File: config.mk
export PLATFORM = asap7
export DESIGN_NAME = alu_sequencer
export DESIGN_NICKNAME = d
export VERILOG_FILES = /design/src/rtl/alu_sequencer_pkg.sv /design/src/rtl/alu_sequencer_ir.sv /design/src/rtl/register8.sv /design/src/rtl/alu_sequencer.sv
export SDC_FILE = /design/constraint.sdc
export NUM_CORES = 1
export LEC_CHECK = 0
export ABC_AREA = 1
export CAP_MARGIN = 15
export CORE_ASPECT_RATIO = 1.25
export CORE_MARGIN = 1.2
export CORE_UTILIZATION = 60
export CORNER = BC
export CTS_BUF_LIST = BUFx8_ASAP7_75t_R
export DETAILED_ROUTE_END_ITERATION = 8
export DONT_BUFFER_PORTS = 1
export GPL_ROUTABILITY_DRIVEN = 0
export PLACE_DENSITY = 0.79
export SYNTH_ARGS = -nofsm -noshare
export SYNTH_HDL_FRONTEND = slang
export SYNTH_HIERARCHICAL = 1
export SYNTH_MINIMUM_KEEP_SIZE = 0
export SYNTH_SLANG_ARGS = --single-unit
File: constraint.sdc
# times in ps, capacitances in fF
create_clock -name clk -period 313 [get_ports clk]
set_input_delay 31.3 -clock clk [delete_from_list [all_inputs] [get_ports clk]]
set_output_delay 31.3 -clock clk [all_outputs]
set_load 0.5 [all_outputs]
File: src/rtl/alu_sequencer_pkg.sv
// rtl/alu_sequencer_pkg.sv - shared ALU opcode and divide-step constants
package alu_sequencer_pkg;

    localparam logic [2:0] OP_ADD  = 3'd0;
    localparam logic [2:0] OP_SUB  = 3'd1;
    localparam logic [2:0] OP_AND  = 3'd2;
    localparam logic [2:0] OP_OR   = 3'd3;
    localparam logic [2:0] OP_LOAD = 3'd4;
    localparam logic [2:0] OP_DIV  = 3'd5;
    localparam logic [2:0] OP_XOR  = 3'd6;
    localparam logic [2:0] OP_NOT  = 3'd7;

    // OR with a zero operand leaves the accumulator untouched
    localparam logic [2:0] NOP_OP_DEFAULT = OP_OR;

    localparam logic [3:0] DIV_STATE_FIRST = 4'd1;
    localparam logic [3:0] DIV_STATE_LAST  = 4'd8;

endpackage

File: src/rtl/alu_sequencer_ir.sv
// rtl/alu_sequencer_ir.sv - instruction register: register8 operand plus opcode flop
module alu_sequencer_ir (
    input  logic        clk,
    input  logic        reset,
    input  logic        load,
    input  logic [10:0] d,
    output logic [10:0] q
);

    logic [2:0] op_q;

    register8 u_operand (
        .clk   (clk),
        .reset (reset),
        .en    (load),
        .d     (d[7:0]),
        .q     (q[7:0])
    );

    always_ff @(posedge clk or posedge reset) begin
        if (reset) begin
            op_q <= 3'd0;
        end else if (load) begin
            op_q <= d[10:8];
        end
    end

    assign q[10:8] = op_q;

endmodule

File: src/rtl/register8.sv
// rtl/register8.sv - 8-bit load-enabled register with async active-high reset
module register8 (
    input  logic       clk,
    input  logic       reset,
    input  logic       en,
    input  logic [7:0] d,
    output logic [7:0] q
);

    always_ff @(posedge clk or posedge reset) begin
        if (reset) begin
            q <= 8'd0;
        end else if (en) begin
            q <= d;
        end
    end

endmodule

File: src/rtl/alu_sequencer.sv
// rtl/alu_sequencer.sv - fetches instructions from program memory and issues them to the ALU in lockstep
module alu_sequencer
    import alu_sequencer_pkg::*;
#(
    parameter int         AW     = 8,
    parameter logic [2:0] NOP_OP = NOP_OP_DEFAULT
) (
    input  logic          clk,
    input  logic          reset,
    input  logic          start,
    input  logic [AW-1:0] len,
    output logic [AW-1:0] pm_addr,
    output logic          pm_re,
    input  logic [10:0]   pm_data,
    output logic [2:0]    opcode,
    output logic [7:0]    in,
    input  logic [3:0]    alu_state,
    input  logic          alu_error,
    output logic          busy,
    output logic          done,
    output logic          seq_err,
    output logic [AW-1:0] pc
);

    typedef enum logic [2:0] {
        S_IDLE,
        S_FETCH,
        S_CAPTURE,
        S_EXEC,
        S_DIVHOLD,
        S_DONE
    } seq_state_t;

    seq_state_t    state;
    logic [AW-1:0] len_r;
    logic [3:0]    hold_cnt;
    logic          exec_phase;
    logic [10:0]   ir;
    logic          last_instr;
    logic          lockstep_fault;

    alu_sequencer_ir u_ir (
        .clk   (clk),
        .reset (reset),
        .load  (state == S_CAPTURE),
        .d     (pm_data),
        .q     (ir)
    );

    // The ALU must report single-cycle in EXEC and the matching divide step in DIVHOLD
    always_comb begin
        lockstep_fault = 1'b0;
        if (state == S_EXEC) begin
            lockstep_fault = alu_error || (alu_state != 4'd0);
        end else if (state == S_DIVHOLD) begin
            lockstep_fault = alu_error || (alu_state != hold_cnt);
        end
    end

    assign last_instr = (pc == len_r - AW'(1));
    assign pm_addr    = pc;
    assign opcode     = exec_phase ? ir[10:8] : NOP_OP;
    assign in         = exec_phase ? ir[7:0]  : 8'd0;

    always_ff @(posedge clk or posedge reset) begin
        if (reset) begin
            state      <= S_IDLE;
            pc         <= '0;
            len_r      <= '0;
            hold_cnt   <= 4'd0;
            exec_phase <= 1'b0;
            seq_err    <= 1'b0;
            done       <= 1'b0;
            busy       <= 1'b0;
            pm_re      <= 1'b0;
        end else begin
            done  <= 1'b0;
            pm_re <= 1'b0;
            case (state)
                S_IDLE: begin
                    if (start) begin
                        pc      <= '0;
                        seq_err <= 1'b0;
                        len_r   <= len;
                        busy    <= 1'b1;
                        if (len == '0) begin
                            state <= S_DONE;
                            done  <= 1'b1;
                        end else begin
                            state <= S_FETCH;
                            pm_re <= 1'b1;
                        end
                    end
                end
                S_FETCH: begin
                    state <= S_CAPTURE;
                end
                S_CAPTURE: begin
                    state      <= S_EXEC;
                    exec_phase <= 1'b1;
                end
                S_EXEC, S_DIVHOLD: begin
                    if (lockstep_fault) begin
                        seq_err    <= 1'b1;
                        exec_phase <= 1'b0;
                        hold_cnt   <= 4'd0;
                        state      <= S_DONE;
                        done       <= 1'b1;
                    end else if (state == S_EXEC && ir[10:8] == OP_DIV) begin
                        state    <= S_DIVHOLD;
                        hold_cnt <= DIV_STATE_FIRST;
                    end else if (state == S_DIVHOLD && hold_cnt != DIV_STATE_LAST) begin
                        hold_cnt <= hold_cnt + 4'd1;
                    end else begin
                        // retire the current instruction
                        exec_phase <= 1'b0;
                        hold_cnt   <= 4'd0;
                        if (last_instr) begin
                            state <= S_DONE;
                            done  <= 1'b1;
                        end else begin
                            pc    <= pc + AW'(1);
                            state <= S_FETCH;
                            pm_re <= 1'b1;
                        end
                    end
                end
                S_DONE: begin
                    state <= S_IDLE;
                    busy  <= 1'b0;
                end
                default: begin
                    state      <= S_IDLE;
                    busy       <= 1'b0;
                    exec_phase <= 1'b0;
                end
            endcase
        end
    end

endmodule

==> impl_metrics.py, run 1 <==
metrics = {
    "grt": {
        "grt_usage_pct": 8.16,
        "grt_overflow": 0,
        "grt_pass1_wl_um": 1280,
        "first_global_vias": 2770,
        "grt_max_degree": 29,
    },
    "floorplan": {
        "rows": 35,
        "die_width_um": 10.1,
        "ios": 58,
        "initial_core_util_pct": 61.9,
        "core_area_um2": 72.0,
        "die_area_um2": 122,
        "die_h_um": 12.0,
    },
    "timing": {
        "hold_viol_final": 0,
        "worst_pin_slew_ps": 176,
        "finalCritPeriodShare_pct": 77.7,
        "fin_tns_setup_ps": 0,
        "rsz0062_at_grt": "false",
        "fin_crit_ps": 243,
        "slew_violations": 0,
        "slew_headroom_pct": 45.1,
        "setup_viol": 0,
        "finClkSkew_ps": 2.56,
        "max_freq_mhz": 4110,
    },
    "clock_tree": {
        "numClockSinks": 39,
        "cts-resized-gates": 0,
        "htreeDepth": 2,
        "cts_root_buffer": "BUFx8",
        "cts_tree": "built",
        "cts_hold_buf": 15,
        "path_clk_slew_ps": 14,
        "postCtsSetupRepairBufs": 0,
        "cts_inserted_buffers": 5,
        "cts.path.max_buffers": 2,
        "clock_latency_ps": 37,
    },
    "cells_and_area": {
        "n_antenna_cell": 0,
        "drive_gt1_share_pct": 23.7,
        "final_net_count": 410,
        "fill_cells": 396,
        "multiInputGateArea_um2": 24.9,
        "fin_cells": 454,
        "stdcell_area_um2": 48.6,
        "ff_latch_area_um2": 14.8,
        "area_growth_pct": 8.93,
    },
    "synthesis": {
        "synth_area_leader_cell": "DFFASRHQNx1",
        "synth_xor_area_share_pct": 5.04,
        "ys_warn_count": 34,
        "synth_compound_area_share_pct": 15.8,
        "yosys_register_bits": 39,
        "ys_types": 33,
        "synth_top_area_share_pct": 33.2,
        "avgSynthCellArea_um2": 0.131,
        "seq_area_frac_synth_pct": 33.2,
        "synth_simple_gate_area_share_pct": 35.0,
        "ys.flop_type": "DFFASRHQNx1",
        "synthTopCellsByArea": "DFFASRHQNx1 (33%), OAI21x1 (8.4%), NAND2x1 (8.2%), NOR2x1 (5.5%), INVx1 (4.9%)",
        "netlist_area_um2": 44.6,
        "synth_comb_area_leader": "simple AND/OR/NAND/NOR gates",
        "synthArstFlopShare_pct": 100,
        "syn_inst": 340,
        "synth_adder_area_share_pct": 0,
    },
    "worst_setup_path": {
        "crit_type": "reg2reg",
        "cp_data_arrival_time_ps": 266,
        "crit_start": "len_r[1]",
        "r2r_cells": 8,
        "crit_fanout": 9,
        "cp-endpoint": "pc[7]",
        "required_ps": 336,
        "endpoint_kind": "flip-flop",
        "r2r_start": "len_r[1]",
        "start_kind": "flip-flop",
        "cp_cell_sequence": "NAND3x2 > OR2x2 > NAND2x1 > XOR2x2 > NOR2x2 > NAND3x2 > NAND3x1 > NAND2x1",
        "reg2reg_slack_ps": 70,
        "reg2reg_to": "pc[7]",
        "slowest_stage": "DFFASRHQNx1",
        "crit_path_max_incr_delay_ps": 69,
    },
    "detailed_routing": {
        "routed_wl_um": 757,
        "via_count": 2817,
        "first_pass_iters": 4,
        "vias_per_cell": 6.20,
        "drtIter0Drc": 37,
        "wire_per_inst_um": 1.67,
        "final_antenna_net_count": 0,
        "drc": 0,
    },
    "pwr": {
        "vdd_drop_max_mv": 6.31,
        "leakagePower_nw": 25.1,
        "power_density_mw_per_mm2": 25200,
    },
    "status": {
        "status": "completed",
    },
    "min_path": {
        "worst_hold_path_type": "in2reg",
        "hold_start": "len[5]",
    },
    "placement": {
        "dp.cells": 431,
        "dpl_cell_area_um2": 46.3,
        "portBuffers": 0,
        "hpwl_um": 609,
    },
    "job": {
        "maxCapViolCount": 0,
    },
}
## kinds of logic (layout without fill, tap and decap cells)
logic type      Yosys count  in the layout
simple gates            145            145
buf+inv                  76             84
compound gates           63             63
flops                    39             39
xor+xnor                 14             14
other cells               3             39
## flip-flops by register name, indices dropped and copies added, names as in the netlist
signal / cells
seq_err: 1
busy: 1
hold_cnt: 4
pm_re: 1
done: 1
pc: 8
u_ir/u_operand/q: 8
state: 3
exec_phase: 1
len_r: 8
u_ir/op_q: 3
## final cells by class
class	instances	share of cell area [%]
multi-input cells	222	51.3
tie cells	39	3.51
clock inverters	3	0.480
inverters	60	5.86
flip-flops and latches	39	30.5
clock buffers	5	1.80
well taps	70	4.20
repair buffers	16	2.43
## Yosys cell counts (all sizes together) (2+ instances only)
library cell / number
AND2: 15
AND3: 22
AO21: 12
AOI21: 8
BUF: 16
DFFASRHQN: 39
INV: 60
NAND2: 51
NAND3: 14
NOR2: 34
NOR3: 2
OA21: 6
OAI21: 32
OAI22: 4
OR2: 2
OR4: 4
TIEHI: 3
XNOR2: 2
XOR2: 12
## how the worst min path moves through the flow
stage / end / slack (ps) / cells after the start
3_5_place_dp: u_ir/op_q[0] / 26 / 1
2_1_floorplan: u_ir/op_q[0] / 22 / 1
4_1_cts: len_r[5] / 4 / 2
6_report: len_r[5] / 3 / 2
5_1_grt: len_r[0] / 3 / 2
3_3_place_gp: u_ir/op_q[0] / 25 / 1
## routing by layer
metal  track usage [%]  vias up  routed length (um)
M1                   -     1102                   -
M2                15.9     1518                 238
M3                17.3      140                 407
M4                2.71       57                  54
M5                3.82        0                  56
M6                   0        0                   0
M7                   0        -                   0
## critical path, delay by kind of cell, from the launching register on
kind | cells | cell delay, ps
AND/OR/NAND/NOR | 7 | 129
flip-flops | 1 | 69
XOR/XNOR | 1 | 27
## stage by stage
stage	setup WS, ps	utilization, %	hold slack, ps	power, mW
finish	69.7	67.5	2.99	1.22
global route	60.2	67.5	2.60	1.27
CTS	71.6	67.5	3.80	1.22
detailed placement	73.5	64.4	26.0	1.07
global placement	77.0	64.4	24.6	1.06
floorplan	93.9	-	22.0	1.07
## cells in the final DEF (no fill, tap or decap), types with 6 or more instances in the layout
cell / count
INVx1: 50
NAND2x1: 42
DFFASRHQNx1: 39
TIEHIx1: 39
OAI21x1: 32
NOR2x1: 28
AND3x1: 20
BUFx2: 15
XOR2x2: 12
AND2x2: 12
NAND3x1: 12
AO21x1: 12
NAND2x2: 9
AOI21x1: 8
INVx2: 7
OA21x2: 6
NOR2x2: 6
## power by group
part,leakage (nW),internal (mW),switching (mW)
Combinational,19.9,0.276,0.436
Sequential,4.30,0.270,0.0891
Clock,0.924,0.0777,0.0722
Total,25.1,0.624,0.598
Power figures use the tool's default switching activity.
==> run 2: changes to the inputs <==
- clock period: 313 -> 230 ps (I/O delays scaled with it)
==> run 2 against run 1 <==
Net effect:
- core utilization rose by 4.6 points
- cell count is 8.8% higher
- clock skew down 0.80 ps
- highest routed layer unchanged
- clock power is 31% higher
- flip-flop and latch count stayed put
- die area did not move
- wire length increased by 9.8%
- register-to-register slack worse by 63 ps
- worst setup slack worse by 63 ps
- global-route usage is 0.38 points higher
- non-clock buffer count increased by 39
- design area rose by 6.8%
==> impl_metrics.py, run 2 (same netlist as run 1, synthesis figures left out) <==
metrics = {
    "status": {
        "status": "completed",
    },
    "pwr": {
        "vdd_drop_max_mv": 9.63,
        "leakagePower_nw": 28.4,
        "power_density_mw_per_mm2": 33900,
    },
    "placement": {
        "dp.cells": 442,
        "hpwl_um": 630,
        "portBuffers": 0,
        "dpl_cell_area_um2": 47.4,
    },
    "detailed_routing": {
        "routed_wl_um": 831,
        "drtIter0Drc": 19,
        "final_antenna_net_count": 0,
        "wire_per_inst_um": 1.68,
        "drc": 0,
        "first_pass_iters": 4,
        "via_count": 3010,
        "vias_per_cell": 6.09,
    },
    "floorplan": {
        "die_area_um2": 122,
        "initial_core_util_pct": 61.9,
        "core_area_um2": 72.0,
        "ios": 58,
        "rows": 35,
        "die_h_um": 12.0,
        "die_width_um": 10.1,
    },
    "grt": {
        "grt_max_degree": 29,
        "grt.busiest_layer": "M3",
        "first_global_vias": 3022,
        "grt_pass1_wl_um": 1350,
        "m2_usage_pct": 15.2,
        "grt_usage_pct": 8.54,
        "grt_use_m4_pct": 2.51,
        "grtUsagem3_pct": 19.6,
        "grt_overflow": 0,
    },
    "timing": {
        "max_freq_mhz": 4470,
        "worst_pin_slew_ps": 175,
        "finalCritPeriodShare_pct": 97.2,
        "slew_headroom_pct": 45.4,
        "fin_crit_ps": 223,
        "setup_viol": 0,
        "hold_viol_final": 0,
        "slew_violations": 0,
        "finClkSkew_ps": 1.75,
    },
    "cells_and_area": {
        "multiInputGateArea_um2": 25.0,
        "drive_gt1_share_pct": 30.7,
        "reg.largest.list": "len_r x8, pc x8, u_ir/u_operand/q x8",
        "final_common_cell": "INVx1",
        "mostFrequentLayoutCells": "INVx1 (50), NAND2x1 (42), BUFx2 (40)",
        "fill_cells": 344,
        "ff_latch_area_um2": 14.8,
        "stdcell_area_um2": 51.8,
        "area_growth_pct": 16.3,
        "final_net_count": 450,
        "fin_cells": 494,
        "n_antenna_cell": 0,
    },
    "clock_tree": {
        "htreeDepth": 2,
        "clock_latency_ps": 37,
        "cts_root_buffer": "BUFx8",
        "numClockSinks": 39,
        "cts.path.max_buffers": 2,
        "path_clk_slew_ps": 12,
        "cts_inserted_buffers": 5,
        "cts_tree": "built",
    },
    "worst_setup_path": {
        "cp_data_arrival_time_ps": 246,
        "cp_cell_sequence": "BUFx3 > NAND3x2 > OR2x2 > NAND2x1 > XOR2x2 > NOR2x2 > NAND3x1 > NAND3x1 > NAND2x1",
        "r2r_cells": 9,
        "start_kind": "flip-flop",
        "reg2reg_slack_ps": 7,
        "reg2reg_to": "pc[7]",
        "endpoint_kind": "flip-flop",
        "crit_fanout": 7,
        "crit_path_max_incr_delay_ps": 43,
        "required_ps": 253,
        "slowest_stage": "DFFASRHQNx1",
        "critPathBufInv": 1,
        "crit_family": "simple AND/OR/NAND/NOR gates",
        "crit_type": "reg2reg",
        "r2r_start": "len_r[2]",
    },
    "min_path": {
        "min_to": "len_r[7]",
        "worst_hold_path_type": "in2reg",
        "hold_depth": 2,
        "hold_start": "len[7]",
    },
    "job": {
        "maxCapViolCount": 0,
    },
}
==> run 2: metrics by stage <==
step	utilization, %	hold slack [ps]	power, mW	TNS, ps	setup WS (ps)
global route	72.1	0.997	1.82	-0.563	-0.563
finish	72.1	0.348	1.76	0	6.50
floorplan	-	13.7	1.46	0	10.9
global placement	65.8	16.1	1.49	0	3.62
CTS	71.6	0.187	1.74	0	4.49
detailed placement	65.8	17.2	1.50	0	0.221
==> run 2: what timing repair did <==
item | 4_1_cts | 5_1_grt
setup buffers | 1 | 2
gates cloned | 0 | 1
setup endpoints to repair | 8 | 8
resized for setup | 0 | 1
hold endpoints to repair | 30 | 0
hold buffers | 40 | 0
pin swaps | 0 | 1
==> run 2: worst max-delay path by stage <==
stage          startpoint     to  cells after the start
6_report         len_r[2]  pc[7]                      9
2_1_floorplan    len_r[0]  pc[4]                      9
3_5_place_dp     len_r[0]  pc[5]                      9
5_1_grt          len_r[3]  pc[7]                      9
3_3_place_gp     len_r[0]  pc[6]                      9
4_1_cts          len_r[3]  pc[5]                      9
==> run 2: cell type report <==
cell class	count	share of cell area, %
clock buffer	5	1.69
multi-input combinational	223	48.3
inverter	60	5.51
sequential	39	28.5
tie	39	3.29
tap	70	3.94
timing repair buffer	55	8.38
clock inverter	3	0.366
==> run 2: routing by layer <==
layer  up-vias  routed length [um]  part of all wire [%]
M4          64                  64                   7.7
M7           -                   0                     0
M1        1184                   -                     -
M2        1602                 247                    30
M6           0                   0                     0
M5           0                  57                   6.9
M3         160                 462                    56
==> run 2: power by group <==
group / leakage [nW] / switching, mW / internal [mW] / total [mW]
sequential: 4.30 / 0.0818 / 0.368 / 0.450
clock: 0.875 / 0.0928 / 0.104 / 0.196
combinational: 23.2 / 0.667 / 0.443 / 1.11
==> run 2: worst reg2reg max path, stage delays in order (launching register included) <==
cell and delay, ps:
DFFASRHQNx1 43, BUFx3 19, NAND3x2 24, OR2x2 22, NAND2x1 10, XOR2x2 28, NOR2x2 14, NAND3x1 28
NAND3x1 12, NAND2x1 9
